File: src/rtl/midway8080_vram_arbiter.sv
// Single-port video RAM arbiter for the Midway 8080 board: scanout and CPU share
// one RAM slot per cycle; also animates the colour band offset once per N frames.
module midway8080_vram_arbiter #(
  parameter int STARVE_LIMIT = 4,
  parameter int FRAME_DIV    = 2,
  parameter int OFFSET_STEP  = 1,
  parameter int OFFSET_WRAP  = 196
) (
  input  logic        clk,
  input  logic        reset,
  input  logic        disp_req,
  input  logic [7:0]  disp_x,
  input  logic [4:0]  disp_ybyte,
  output logic        disp_gnt,
  output logic        disp_valid,
  output logic [7:0]  disp_data,
  input  logic        cpu_req,
  input  logic        cpu_we,
  input  logic [12:0] cpu_addr,
  input  logic [7:0]  cpu_wdata,
  output logic        cpu_ready,
  output logic [7:0]  cpu_rdata,
  output logic [12:0] mem_addr,
  output logic        mem_we,
  output logic [7:0]  mem_wdata,
  input  logic [7:0]  mem_rdata,
  input  logic        frame_tick,
  input  logic        colour_enable,
  output logic [9:0]  colour_offset
);

  localparam int SW = $clog2(STARVE_LIMIT + 1);
  localparam int DW = (FRAME_DIV > 1) ? $clog2(FRAME_DIV) : 1;
  localparam logic [SW-1:0] STREAK_MAX = SW'(STARVE_LIMIT);
  localparam logic [DW-1:0] DIV_LAST   = DW'(FRAME_DIV - 1);
  localparam logic [12:0]   VRAM_BYTES = 13'd7168;
  localparam logic [7:0]    DISP_COLS  = 8'd224;

  logic [SW-1:0] streak;
  logic          cpu_busy;
  logic          cpu_elig;
  logic          gnt_disp;
  logic          gnt_cpu;
  logic          disp_oor;
  logic          cpu_oor;
  logic [12:0]   disp_addr;
  logic [12:0]   addr_q;
  logic [7:0]    wdata_q;

  // Pipeline stages: *1 = address issued last cycle, *2 = data captured.
  logic          d1_valid, d1_oor;
  logic          d2_valid;
  logic [7:0]    d2_data;
  logic          c1_valid, c1_we, c1_oor;
  logic          c2_valid;
  logic [7:0]    c2_data;

  logic [DW-1:0] frame_div_q;
  logic [9:0]    offset_q;
  logic [10:0]   offset_sum;
  logic [10:0]   offset_next;

  // x*32 + ybyte is exactly the concatenation for 5-bit ybyte.
  assign disp_addr = {disp_x, disp_ybyte};
  assign disp_oor  = (disp_x >= DISP_COLS);
  assign cpu_oor   = (cpu_addr >= VRAM_BYTES);

  // The CPU stays ineligible until its own access has been acknowledged.
  assign cpu_busy  = c1_valid | c2_valid;
  assign cpu_elig  = cpu_req & ~cpu_busy;

  always_comb begin
    gnt_disp = 1'b0;
    gnt_cpu  = 1'b0;
    if (!reset) begin
      if (disp_req && (!cpu_elig || (streak < STREAK_MAX))) begin
        gnt_disp = 1'b1;
      end else if (cpu_elig) begin
        gnt_cpu = 1'b1;
      end
    end
  end

  always_comb begin
    mem_addr  = addr_q;
    mem_we    = 1'b0;
    mem_wdata = wdata_q;
    if (reset) begin
      mem_addr  = '0;
      mem_wdata = '0;
    end else if (gnt_cpu) begin
      mem_addr  = cpu_addr;
      mem_we    = cpu_we & ~cpu_oor;
      mem_wdata = cpu_wdata;
    end else if (gnt_disp && !disp_oor) begin
      mem_addr = disp_addr;
    end
  end

  assign disp_gnt   = gnt_disp;
  assign disp_valid = d2_valid;
  assign disp_data  = d2_data;
  assign cpu_ready  = (c1_valid & c1_we) | c2_valid;
  assign cpu_rdata  = c2_data;

  always_ff @(posedge clk) begin
    if (reset) begin
      addr_q   <= '0;
      wdata_q  <= '0;
      streak   <= '0;
      d1_valid <= 1'b0;
      d1_oor   <= 1'b0;
      d2_valid <= 1'b0;
      d2_data  <= '0;
      c1_valid <= 1'b0;
      c1_we    <= 1'b0;
      c1_oor   <= 1'b0;
      c2_valid <= 1'b0;
      c2_data  <= '0;
    end else begin
      addr_q  <= mem_addr;
      wdata_q <= mem_wdata;

      if (!cpu_req || gnt_cpu) begin
        streak <= '0;
      end else if (gnt_disp && (streak < STREAK_MAX)) begin
        streak <= streak + 1'b1;
      end

      d1_valid <= gnt_disp;
      d1_oor   <= disp_oor;
      d2_valid <= d1_valid;
      if (d1_valid) begin
        d2_data <= d1_oor ? 8'h00 : mem_rdata;
      end

      c1_valid <= gnt_cpu;
      c1_we    <= cpu_we;
      c1_oor   <= cpu_oor;
      c2_valid <= c1_valid & ~c1_we;
      if (c1_valid && !c1_we) begin
        c2_data <= c1_oor ? 8'h00 : mem_rdata;
      end
    end
  end

  // Widen before the wrap compare so large steps cannot overflow 10 bits.
  assign offset_sum  = {1'b0, offset_q} + 11'(OFFSET_STEP);
  assign offset_next = (offset_sum >= 11'(OFFSET_WRAP)) ? (offset_sum - 11'(OFFSET_WRAP))
                                                        : offset_sum;

  always_ff @(posedge clk) begin
    if (reset) begin
      frame_div_q <= '0;
      offset_q    <= '0;
    end else if (frame_tick && colour_enable) begin
      if (frame_div_q == DIV_LAST) begin
        frame_div_q <= '0;
        offset_q    <= offset_next[9:0];
      end else begin
        frame_div_q <= frame_div_q + 1'b1;
      end
    end
  end

  assign colour_offset = offset_q;

endmodule

File: config.mk
export PLATFORM = ihp-sg13g2
export DESIGN_NAME = midway8080_vram_arbiter
export DESIGN_NICKNAME = d
export VERILOG_FILES = /design/src/rtl/midway8080_vram_arbiter.sv
export SDC_FILE = /design/constraint.sdc
export NUM_CORES = 1
export LEC_CHECK = 0
export BUFFER_PORTS_ARGS = -buffer_cell sg13g2_buf_1
export CORE_MARGIN = 20
export CORE_UTILIZATION = 48
export DETAILED_ROUTE_END_ITERATION = 8
export PLACE_DENSITY = 0.72
export SYNTH_ARGS = -nofsm -noshare
export SYNTH_HDL_FRONTEND = slang
export SYNTH_SLANG_ARGS = --single-unit
File: constraint.sdc
create_clock -name clk -period 2.3 [get_ports clk]
set_clock_uncertainty 0.1 [all_clocks]
set_input_delay 0.115 -clock clk [delete_from_list [all_inputs] [get_ports clk]]
set_output_delay 0.115 -clock clk [all_outputs]
set_load 0.02 [all_outputs]
# Word-level counts from Yosys, hierarchy flattened
# Index checks and enable logic that the tools add are counted.
# Widths: inputs -> output; s select.
[totals]
input_bits = 49
output_inout_bits = 51
reg_bits = 58
[op_classes]
n_reduce_logical = 13
mux = 16
add_sub_neg = 4
order_cmp = 4
bitwise_logic = 9
[op_table]
columns = ["op", "n"]
rows = [
  ["$mux 13", 3],
  ["$mux 8", 4],
  ["$ge 13x13->1 const B", 1],
  ["$add 10x1->11 const B", 1],
  ["$ge 11x8->1 const B", 1],
  ["$mux 10", 1],
  ["$sub 10x8->10 const B", 1],
  ["$ge 8x8->1 const B", 1],
  ["$mux 1", 8],
  ["$logic_and 1x1->1", 5],
  ["$and 1x1->1", 4],
  ["$logic_not 1->1", 4],
  ["$add 3x1->3 const B", 1],
  ["$lt 3x3->1 const B", 1],
  ["$not 1->1", 3],
  ["$logic_or 1x1->1", 2],
  ["$or 1x1->1", 2],
  ["$reduce_and 2->1", 1],
  ["$reduce_or 2->1", 1],
  ["$add 1x1->1 const B", 1],
]

# Depth between registers and ports, before layout
# Gate-level depths: netlist (run 1).
[depth]
word_depth = 12
mapped_depth = 7

# Worst setup path before layout (run 1)
# Ideal clock, no wire load.
[synth_path]
path_kind = "register to output"
startpoint = "register c1_valid"
endpoint = "output mem_addr[10]"
t_required_ns = 2.085
slack_ns = 1.076
path_stages_with_launch = 7
n_path_buf = 2
arrival_ns = 1.009
cell_sequence = "dfrbpq_1 > nor2b_1 > a221oi_1 > buf_4 > buf_16 > nor3_1 > nor4_1"
[synth_between]
elab_chain_cells = 12
[synth_rtl]
columns = ["item", "line_no", "text"]
rows = [
  ["from (decl)", "54", "logic c1_valid, c1_we, c1_oor;"],
  ["from (signal assigned)", "137", "c1_valid <= gnt_cpu;"],
  ["$or 1x1->1 *", "69", "assign cpu_busy = c1_valid | c2_valid;"],
  ["$not 1->1 *", "70", "assign cpu_elig = cpu_req & ~cpu_busy;"],
  ["$and 1x1->1 *", "70", ""],
  ["$logic_not 1->1", "76", "if (disp_req && (!cpu_elig || (streak < STREAK_MAX))) begin"],
  ["$logic_or 1x1->1", "76", ""],
  ["$logic_and 1x1->1", "76", ""],
  ["$mux 1", "76", ""],
  ["$mux 1", "75", "if (!reset) begin"],
  ["$logic_and 1x1->1", "95", "end else if (gnt_disp && !disp_oor) begin"],
  ["$mux 13", "95", ""],
  ["$mux 13 *", "91", "end else if (gnt_cpu) begin"],
  ["$mux 13 *", "88", "if (reset) begin"],
  ["to (decl)", "23", "output logic [12:0] mem_addr,"],
]
# Mark *: on every way between the ends. The rest lies on a longest branch, timed or not.

# Final worst setup path (run 1)
[layout_path]
startpoint = "register c1_valid"
endpoint = "output mem_addr[9]"
# The elaborated chain is that of the path after synthesis.

==> results of run 1 <==
==> power groups by stage <==
stage / registers (uW) / logic [uW] / clock network, uW
5_1_grt: 1440 / 290 / 885
3_3_place_gp: 1450 / 200 / 0
6_report: 1440 / 265 / 825
2_1_floorplan: 1450 / 133 / 0
4_1_cts: 1440 / 261 / 844
3_5_place_dp: 1450 / 204 / 0
==> cell families (layout without fill, tap and decap cells) <==
family / after synthesis / after routing / share of synthesized area, %
AO/OA/AOI/OAI: 79 / 79 / 13.49
other: 1 / 58 / 0.1300
buffers and inverters: 44 / 220 / 6.209
AND/OR/NAND/NOR: 141 / 141 / 23.41
flip-flops: 58 / 58 / 50.91
XOR/XNOR: 5 / 5 / 1.300
multiplexers: 14 / 14 / 4.551
==> routing by layer <==
layer	wire length, um	global-route usage [%]	vias to the layer above
Metal3	4839	11.22	52
Metal5	7	0	-
Metal4	244	0.1283	2
Metal2	7546	22.27	1333
Metal1	-	-	1628
==> what timing repair did <==
action / CTS / global route
resized for setup: 0 / 0
hold buffers: 49 / 0
endpoints found under the hold margin: 45 / 0
==> cells in the mapped netlist, types with 3 or more instances <==
library cell  number
nand3b_1          16
nand3_1            7
nor2_1            28
nand2b_1          13
xor2_1             3
and3_1             6
buf_1             13
nor4_1             9
and2_1             3
a22oi_1            3
nand2_1           34
dfrbpq_1          58
o21ai_1           12
a221oi_1           5
mux2_1            14
nor2b_1            7
nor3_1             7
inv_1             25
a21oi_1           58
==> worst max-delay path: stages, from the launching register on <==
cell      delay [ns]
dfrbpq_1        0.24
nor2b_1         0.06
a221oi_1        0.34
buf_1           0.28
mux2_1          0.23
a21oi_1         0.09
buf_1           0.15
==> stage by stage <==
step / utilization, % / instances / setup slack, ns / total power (uW) / area, um^2
after floorplan: - / 399 / 1.076 / 1585 / 5995
after global placement: 60.85 / 503 / 0.8009 / 1648 / 6677
after detailed placement: 60.85 / 503 / 0.7399 / 1653 / 6677
after CTS: 72.01 / 575 / 0.3865 / 2541 / 7902
after global routing: 72.01 / 575 / 0.2510 / 2613 / 7902
final: 72.01 / 575 / 0.3723 / 2526 / 7902
==> sequential cells by signal, summed over array words and instances, names as in the netlist <==
name and cells:
addr_q 13, c1_oor 1, c1_valid 1, c1_we 1
c2_valid 1, colour_offset 10, cpu_rdata 8, d1_oor 1
d1_valid 1, disp_data 8, disp_valid 1, frame_div_q 1
streak 3, wdata_q 8
==> how the worst max path moves through the flow <==
stage,end,cells past startpoint
after floorplan,mem_addr[10],6
after global placement,mem_addr[5],6
after detailed placement,mem_addr[5],6
after CTS,mem_addr[5],6
after global routing,mem_addr[5],6
final,mem_addr[9],6
==> layout by cell type (no fill, tap or decap) <==
cell / instances
nor2_2: 1
a21o_1: 1
nor2b_1: 7
and3_1: 6
buf_1: 123
dfrbpq_1: 58
nor2b_2: 1
nand3_1: 7
nor3_1: 7
nand3b_1: 16
dlygate4sd3_1: 49
buf_8: 16
and4_1: 1
nor4_1: 9
a22oi_1: 3
nand2_1: 34
tiehi: 58
a21oi_1: 58
or4_1: 2
buf_4: 1
xnor2_1: 2
o21ai_1: 12
nand2b_1: 13
or3_1: 1
xor2_1: 3
nand2_2: 1
and2_1: 3
nand4_1: 1
mux2_1: 14
nor3_2: 2
a221oi_1: 5
or2_1: 1
inv_1: 31
nor2_1: 28
==> layout make-up <==
cell class                      instances  share of cell area (%)
Tie cell                               58                   5.327
Sequential cell                        58                   35.96
Clock inverter                          6                  0.4133
Clock buffer                           17                   4.960
Multi-Input combinational cell        239                   30.20
Inverter                               25                   1.722
Timing Repair Buffer                  172                   21.42
==> impl_metrics.toml, run 1 <==
[die]
core_area_um2 = 10970
io_pins = 100
die_w_um = 147.8
initial_core_util_pct = 50.86
fp.dieH_um = 147.8
taps = 0
die_area_um2 = 21850
rows = 27

[grt]
grt_pass1_wl_mm = 19.62
grt_start_max_net_pins = 17
grt_usage_pct = 8.049
grt_pass1_vias = 3047
antenna_found_initial = 0
gr-total-overflow = 0

[timing]
hold_viol = 0
worstMarginPinSlew_ns = 0.3631
relSlewSlack_pct = 85.52
setup_tns_ns = 0
max_clock_freq_mhz = 518.8
rsz0062_at_grt = "no"
drv_fanout = 1
setup_viol = 0
slew_violations = 0
period_share_pct = 83.81
hold_ws_ns = 0.04292
finalCriticalPeriod_ns = 1.928

[final_layout]
final_layout_size_suffix_gt1_share_pct = 3.826
multi_input_area_um2 = 2386
diodes = 0
synthToLayoutAreaGrowth_pct = 41.58
register_area_um2 = 2841
nets = 620
fillers = 527

[power_and_ir_drop]
p_per_area_nw_per_um2 = 319.7
p_sw_share_pct = 17.75
vdd_drop_max_mv = 3.608
p_seq_share_pct = 56.9
comb_power_share_pct = 10.5
switchingPower_uw = 448.2
pwr-share-clk_pct = 32.6
intPower_uw = 2077
p_leak_uw = 0.2392

[synthesis]
ys_ff_latch = 58
synth_area_leader_cell = "dfrbpq_1"
syn_inst = 342
ys_top_cells_by_area = "dfrbpq_1 (51%), a21oi_1 (9.4%), mux2_1 (4.6%), nand2_1 (4.4%), nor2_1 (3.6%)"
ys_seq_area_share_pct = 50.91
synth.distinct_cells = 35
yosys_warnings = 1
synth_top_area_share_pct = 50.91
synth_top_flop_cell = "dfrbpq_1"
synth.cell_area_um2 = 5581
syn_area_per_cell_um2 = 16.32

[placement]
place_congestion = 0.5378
portBuffers = 99
hpwl_mm = 9.459

[worst_setup_path]
end_kind = "output port"
worstPathMaxFanout = 7
worstRegToRegCells = 6
cp.required_ns = 2.09
r2r_start = "c1_valid"
critPathLaunch = "c1_valid"
reg2reg_to = "addr_q[9]"
cp.arrival_ns = 1.71
crit_type = "register to output port"
cp-start-kind = "register"
r2r_setup_slack_ns = 0.45

[routing]
drt_first_pass_iters = 4
drt_iter0_drc = 212
vias = 3015
wirelength_mm = 12.64
vias_per_cell = 5.243
wl_per_cell_um = 21.98
ant_nets = 0
route.detailed.drc = 0

[worst_hold_path]
min_from = "reset"
min_path_type = "input port to register"
holdPathStages = 3
min_to = "addr_q[11]"

[run_status]
status = "finished, violations left"
violations = "fanout limit"

[clock_network]
clockBufferDepth = 2
cts_setup_buffers = 0
cts_root_buf = "buf_4"
clock_sinks = 58
clk_pin_slew_worst_paths_ns = 0.03
cts_max_level = 4
numCtsBuffers = 17
tritoncts = "done"
clkLatencyLatePin_ns = 0.32

[run]
drv_cap = 0
No activity file was read; power rests on OpenSTA's default activity.
==> run 2: changes to the inputs <==
--- a/config.mk
+++ b/config.mk
@@ -9,7 +9,7 @@
 export CORE_MARGIN = 20
 export CORE_UTILIZATION = 48
 export DETAILED_ROUTE_END_ITERATION = 8
-export PLACE_DENSITY = 0.72
+export PLACE_DENSITY = 0.75
 export SYNTH_ARGS = -nofsm -noshare
 export SYNTH_HDL_FRONTEND = slang
 export SYNTH_SLANG_ARGS = --single-unit
==> constraint.sdc (replaced) <==
create_clock -name clk -period 1.7 [get_ports clk]
set_clock_uncertainty 0.1 [all_clocks]
set_input_delay 0.085 -clock clk [delete_from_list [all_inputs] [get_ports clk]]
set_output_delay 0.085 -clock clk [all_outputs]
set_load 0.02 [all_outputs]
==> run 2 against run 1 <==
The flow still finishes with violations (fanout limit). Sequential cell count did not move. Global-route usage up 0.22 points. Combinational power is 42% higher. Power is 36% higher. Clock-buffer cell count is the same. Critical path depth up 3. Hold slack lost 0.0049 ns. Cell area is 1.4% higher. Die area unchanged. Sequential power increased by 35%. Routed wire length rose by 4.5%. Worst setup slack got worse by 0.35 ns.
==> impl_metrics.toml, run 2 (synthesis gave the netlist of run 1 again) <==
[run_status]
status = "finished, violations left"
violations = "fanout limit"

[final_layout]
final_cell_mix = "buf_1 (115), a21oi_1 (58), tiehi (58)"
fin_util_pct = 72.98
largest_register_ffs = 13
diodes = 0
nets = 628
multi_input_area_um2 = 2386
synthToLayoutAreaGrowth_pct = 43.50
fin_area_um2 = 8009
register_area_um2 = 2843
fillers = 504
final_layout_size_suffix_gt1_share_pct = 6.518
final_common_cell = "buf_1"
regMostFlops = "addr_q"

[routing]
drt_first_pass_iters = 4
ant_nets = 0
drt_iter0_drc = 168
wirelength_mm = 13.21
route.detailed.drc = 0
wl_metal4_um = 764
wl_metal3_mm = 4.826
vias = 3147
wl_per_cell_um = 22.66
metal2Wirelength_mm = 7.603
vias_per_cell = 5.398

[placement]
portBuffers = 99
placed_area_um2 = 6688
hpwl_mm = 9.691
place_congestion = 0.5242

[timing]
setup_viol = 0
slew_violations = 0
drv_fanout = 1
rsz0062_at_grt = "yes"
max_clock_freq_mhz = 595.2
worstMarginPinSlew_ns = 0.3252
finalCriticalPeriod_ns = 1.680
period_share_pct = 98.84
relSlewSlack_pct = 87.03
hold_viol = 0

[worst_setup_path]
r2r_setup_slack_ns = 0.05
r2r_start = "streak[2]"
worstRegToRegCells = 7
reg2reg_to = "addr_q[9]"
worstPathMaxFanout = 7
cp.required_ns = 1.80
end_kind = "register"
cp-start-kind = "input port"
crit_type = "input port to register"
cp.arrival_ns = 1.78

[worst_hold_path]
min_path_type = "input port to register"
min_to = "streak[1]"
min_from = "disp_req"
holdPathStages = 5

[clock_network]
clockBufferDepth = 2
clk_pin_slew_worst_paths_ns = 0.03
tritoncts = "done"
numCtsBuffers = 17
clkLatencyLatePin_ns = 0.32
cts_root_buf = "buf_4"
clock_sinks = 58
cts_max_level = 4

[run]
drv_cap = 0

[die]
rows = 27
die_area_um2 = 21850
initial_core_util_pct = 50.86
taps = 0
core_area_um2 = 10970
io_pins = 100
die_w_um = 147.8
fp.dieH_um = 147.8

[power_and_ir_drop]
p_leak_uw = 0.2375
vdd_drop_max_mv = 4.648
p_per_area_nw_per_um2 = 427.5

[grt]
gr-total-overflow = 0
grt_pass1_wl_mm = 20.07
grt_usage_pct = 8.266
grt_start_max_net_pins = 17
grt_pass1_vias = 3038
antenna_found_initial = 0
## run 2: changes by cell type in the layout (fill, tap and decap cells not counted), sizes merged
| cell | change |
|---|---|
| dlygate4sd3 | +1 |
| buf | +7 |
## run 2: worst max path at each step
stage	start	endpoint	slack [ns]	cells after the start
finish	cpu_req	addr_q[9]	0.02	9
global placement	disp_req	mem_wdata[7]	0.34	8
global route	cpu_req	mem_addr[9]	-0.04	8
detailed placement	disp_req	mem_wdata[1]	0.30	8
floorplan	c1_valid	mem_addr[10]	0.51	6
CTS	c1_valid	mem_addr[4]	0.0007	6
## run 2: cell type report
type | instances | share of cell area [%]
Tie cell | 58 | 5.256
Inverter | 25 | 1.699
Timing Repair Buffer | 180 | 22.45
Clock buffer | 17 | 4.894
Clock inverter | 6 | 0.4078
Multi-Input combinational cell | 239 | 29.79
Sequential cell | 58 | 35.50
## run 2: repair_timing
item,4_1_cts,5_1_grt
hold endpoints to repair,45,0
pin swaps,2,5
hold buffers,50,0
setup endpoints to repair,7,20
setup buffers,1,5
gates resized for setup,3,12
## run 2: critical path, stage by stage
cell and delay [ns]:
dlygate4sd3_1 0.36, buf_1 0.09, nor2b_1 0.08, a221oi_1 0.23
buf_4 0.20, mux2_1 0.19, buf_1 0.09, a21oi_1 0.08
dlygate4sd3_1 0.38
## run 2: through the flow
stage / setup TNS [ns] / cells / total power, uW / setup slack [ns] / hold slack, ns
after global placement: 0 / 504 / 2229 / 0.3409 / 0.1677
final: 0 / 583 / 3424 / 0.01980 / 0.03800
after detailed placement: 0 / 504 / 2239 / 0.2983 / 0.1729
after CTS: 0 / 578 / 3437 / 0.0007226 / 0.03143
after global routing: -0.05518 / 583 / 3546 / -0.03800 / 0.03603
after floorplan: 0 / 399 / 2145 / 0.5064 / 0.08053
## run 2: routing by layer
layer	share of wire [%]	track usage [%]
Metal5	0.13	0
Metal3	37	10.85
Metal4	5.8	0.2993
Metal2	58	23.60
## run 2: report_power, final
part           switching [uW]  internal (uW)
clock network             387            717
logic                     194            182
registers                21.2           1920
==> run 3: changes to the inputs <==
--- a/config.mk
+++ b/config.mk
@@ -9,6 +9,7 @@
 export CORE_MARGIN = 20
 export CORE_UTILIZATION = 48
 export DETAILED_ROUTE_END_ITERATION = 8
+export HOLD_SLACK_MARGIN = 0.06
 export PLACE_DENSITY = 0.75
 export SYNTH_ARGS = -nofsm -noshare
 export SYNTH_HDL_FRONTEND = slang
==> run 3 against run 2 <==
The flow still finishes with violations (fanout limit). Routed wire length rose by 1.6%. Fmax rose by 0.26%. Sequential power barely moved. Highest routed layer is now Metal4. Cell count rose by 0.51%. Register-to-register slack barely moved. Worst setup slack improved by 0.0043 ns. Hold slack better by 0.16 ns. Critical path depth unchanged. Die area did not move. Sequential share of layout area fell by 0.38 points. Core utilization rose by 0.79 points.
==> impl_metrics.toml, run 3 (synthesis gave the netlist of run 1 again) <==
[run_status]
status = "finished, violations left"
violations = "fanout limit"

[final_layout]
nets = 631
multi_input_area_um2 = 2397
regMostFlops = "addr_q"
register_area_um2 = 2843
synthToLayoutAreaGrowth_pct = 45.06
final_layout_size_suffix_gt1_share_pct = 6.826
fin_util_pct = 73.78
fillers = 497
final_cell_mix = "buf_1 (112), tiehi (58), a21oi_1 (57), dfrbpq_1 (57), dlygate4sd3_1 (56)"
final_common_cell = "buf_1"
largest_register_ffs = 13
diodes = 0

[worst_setup_path]
crit_type = "input port to register"
reg2reg_to = "addr_q[9]"
end_kind = "register"
r2r_start = "streak[2]"
cp_slowest_cell = "dlygate4sd3_1"
cp.arrival_ns = 1.78
worstPathMaxFanout = 7
worstRegToRegCells = 7
critPathMaxStageDelay_ns = 0.38
cp-start-kind = "input port"
worstPathCellList = "dlygate4sd3_1 -> buf_1 -> nor2b_1 -> a221oi_1 -> buf_4 -> mux2_1 -> buf_1 -> a21oi_1 -> dlygate4sd3_1"
critPathLaunch = "cpu_req"
r2r_setup_slack_ns = 0.06
cp.required_ns = 1.80

[timing]
rsz0062_at_grt = "yes"
slew_violations = 0
max_clock_freq_mhz = 596.7
hold_viol = 0
finalCriticalPeriod_ns = 1.676
setup_viol = 0
worstMarginPinSlew_ns = 0.3257
relSlewSlack_pct = 87.01
period_share_pct = 98.58
drv_fanout = 1

[power_and_ir_drop]
p_per_area_nw_per_um2 = 423.8
comb_power_share_pct = 11.3
p_sw_share_pct = 17.57
switchingPower_uw = 602.7
p_leak_uw = 0.2350
p_seq_share_pct = 56.7
intPower_uw = 2828
vdd_drop_max_mv = 4.701
pwr-share-clk_pct = 32.1
power_uw = 3431

[grt]
grt_start_max_net_pins = 17
antenna_found_initial = 0
grt_pass1_vias = 3029
grt_pass1_wl_mm = 20.30
grt_usage_pct = 8.386
gr-total-overflow = 0

[run]
drv_cap = 0

[clock_network]
clk_pin_slew_worst_paths_ns = 0.03
clock_sinks = 58
clkLatencyLatePin_ns = 0.32
numCtsBuffers = 17
cts_root_buf = "buf_4"
clockBufferDepth = 2
tritoncts = "done"
cts_max_level = 4

[routing]
wirelength_mm = 13.42
ant_nets = 0
wl_per_cell_um = 22.91
route.detailed.drc = 0
drt_iter0_drc = 146
vias_per_cell = 5.391
vias = 3159
drt_first_pass_iters = 4

[die]
taps = 0
initial_core_util_pct = 50.86
core_area_um2 = 10970
rows = 27
die_w_um = 147.8
die_area_um2 = 21850
fp.dieH_um = 147.8
io_pins = 100

[worst_hold_path]
min_to = "cpu_rdata[1]"
min_from = "cpu_rdata[1]"
holdPathStages = 2
min_path_type = "register to register"

[placement]
hpwl_mm = 9.691
place_congestion = 0.5242
portBuffers = 99
==> run 3: critical path, delay by kind of cell <==
kind / cells / cell delay (ns)
AO/OA/AOI/OAI: 2 / 0.29
multiplexers: 1 / 0.19
AND/OR/NAND/NOR: 1 / 0.09
buffers and inverters: 5 / 1.13
==> run 3: power groups by stage <==
stage	Sequential [uW]	Combinational (uW)	Clock, uW
2_1_floorplan	1970	179	0
3_3_place_gp	1960	271	0
3_5_place_dp	1960	278	0
4_1_cts	1940	368	1130
5_1_grt	1950	419	1190
6_report	1940	386	1100
==> run 3: worst max path at each step <==
stage	endpoint	slack, ns	cells past startpoint
3_5_place_dp	mem_wdata[1]	0.30	8
4_1_cts	mem_addr[4]	0.0007	6
5_1_grt	mem_addr[2]	-0.02	8
2_1_floorplan	mem_addr[10]	0.51	6
6_report	addr_q[9]	0.02	9
3_3_place_gp	mem_wdata[7]	0.34	8
==> run 3: metrics by stage <==
step | setup WS [ns] | instances | instance area (um^2) | hold slack, ns | TNS (ns)
global placement | 0.3409 | 504 | 6688 | 0.1677 | 0
global route | -0.02248 | 586 | 8096 | 0.2062 | -0.07737
floorplan | 0.5064 | 399 | 5995 | 0.08053 | 0
detailed placement | 0.2983 | 504 | 6688 | 0.1729 | 0
CTS | 0.0007226 | 584 | 8043 | 0.2003 | 0
finish | 0.02414 | 586 | 8096 | 0.1962 | 0
==> run 3: layer usage <==
metal   vias to the layer above  wire [um]  GRT usage (%)
Metal5                        -          0              0
Metal4                        0        649         0.1924
Metal3                      109       4902          10.86
Metal2                     1401       7872          24.24
Metal1                     1649          -              -
==> run 3: final cells by class <==
| type | count | share of cell area, % |
|---|---|---|
| clock buffer | 17 | 4.841 |
| clock inverter | 6 | 0.4034 |
| inverter | 25 | 1.681 |
| multi-input combinational | 239 | 29.61 |
| sequential | 58 | 35.12 |
| tie | 58 | 5.199 |
| timing repair buffer | 183 | 23.15 |
==> run 3: what timing repair did <==
item | 4_1_cts | 5_1_grt
hold buffers | 56 | 0
pin swaps | 2 | 5
gates resized for setup | 3 | 15
cloned | 0 | 0
endpoints found under the hold margin | 48 | 0
setup endpoints to repair | 7 | 22
setup buffers | 1 | 2
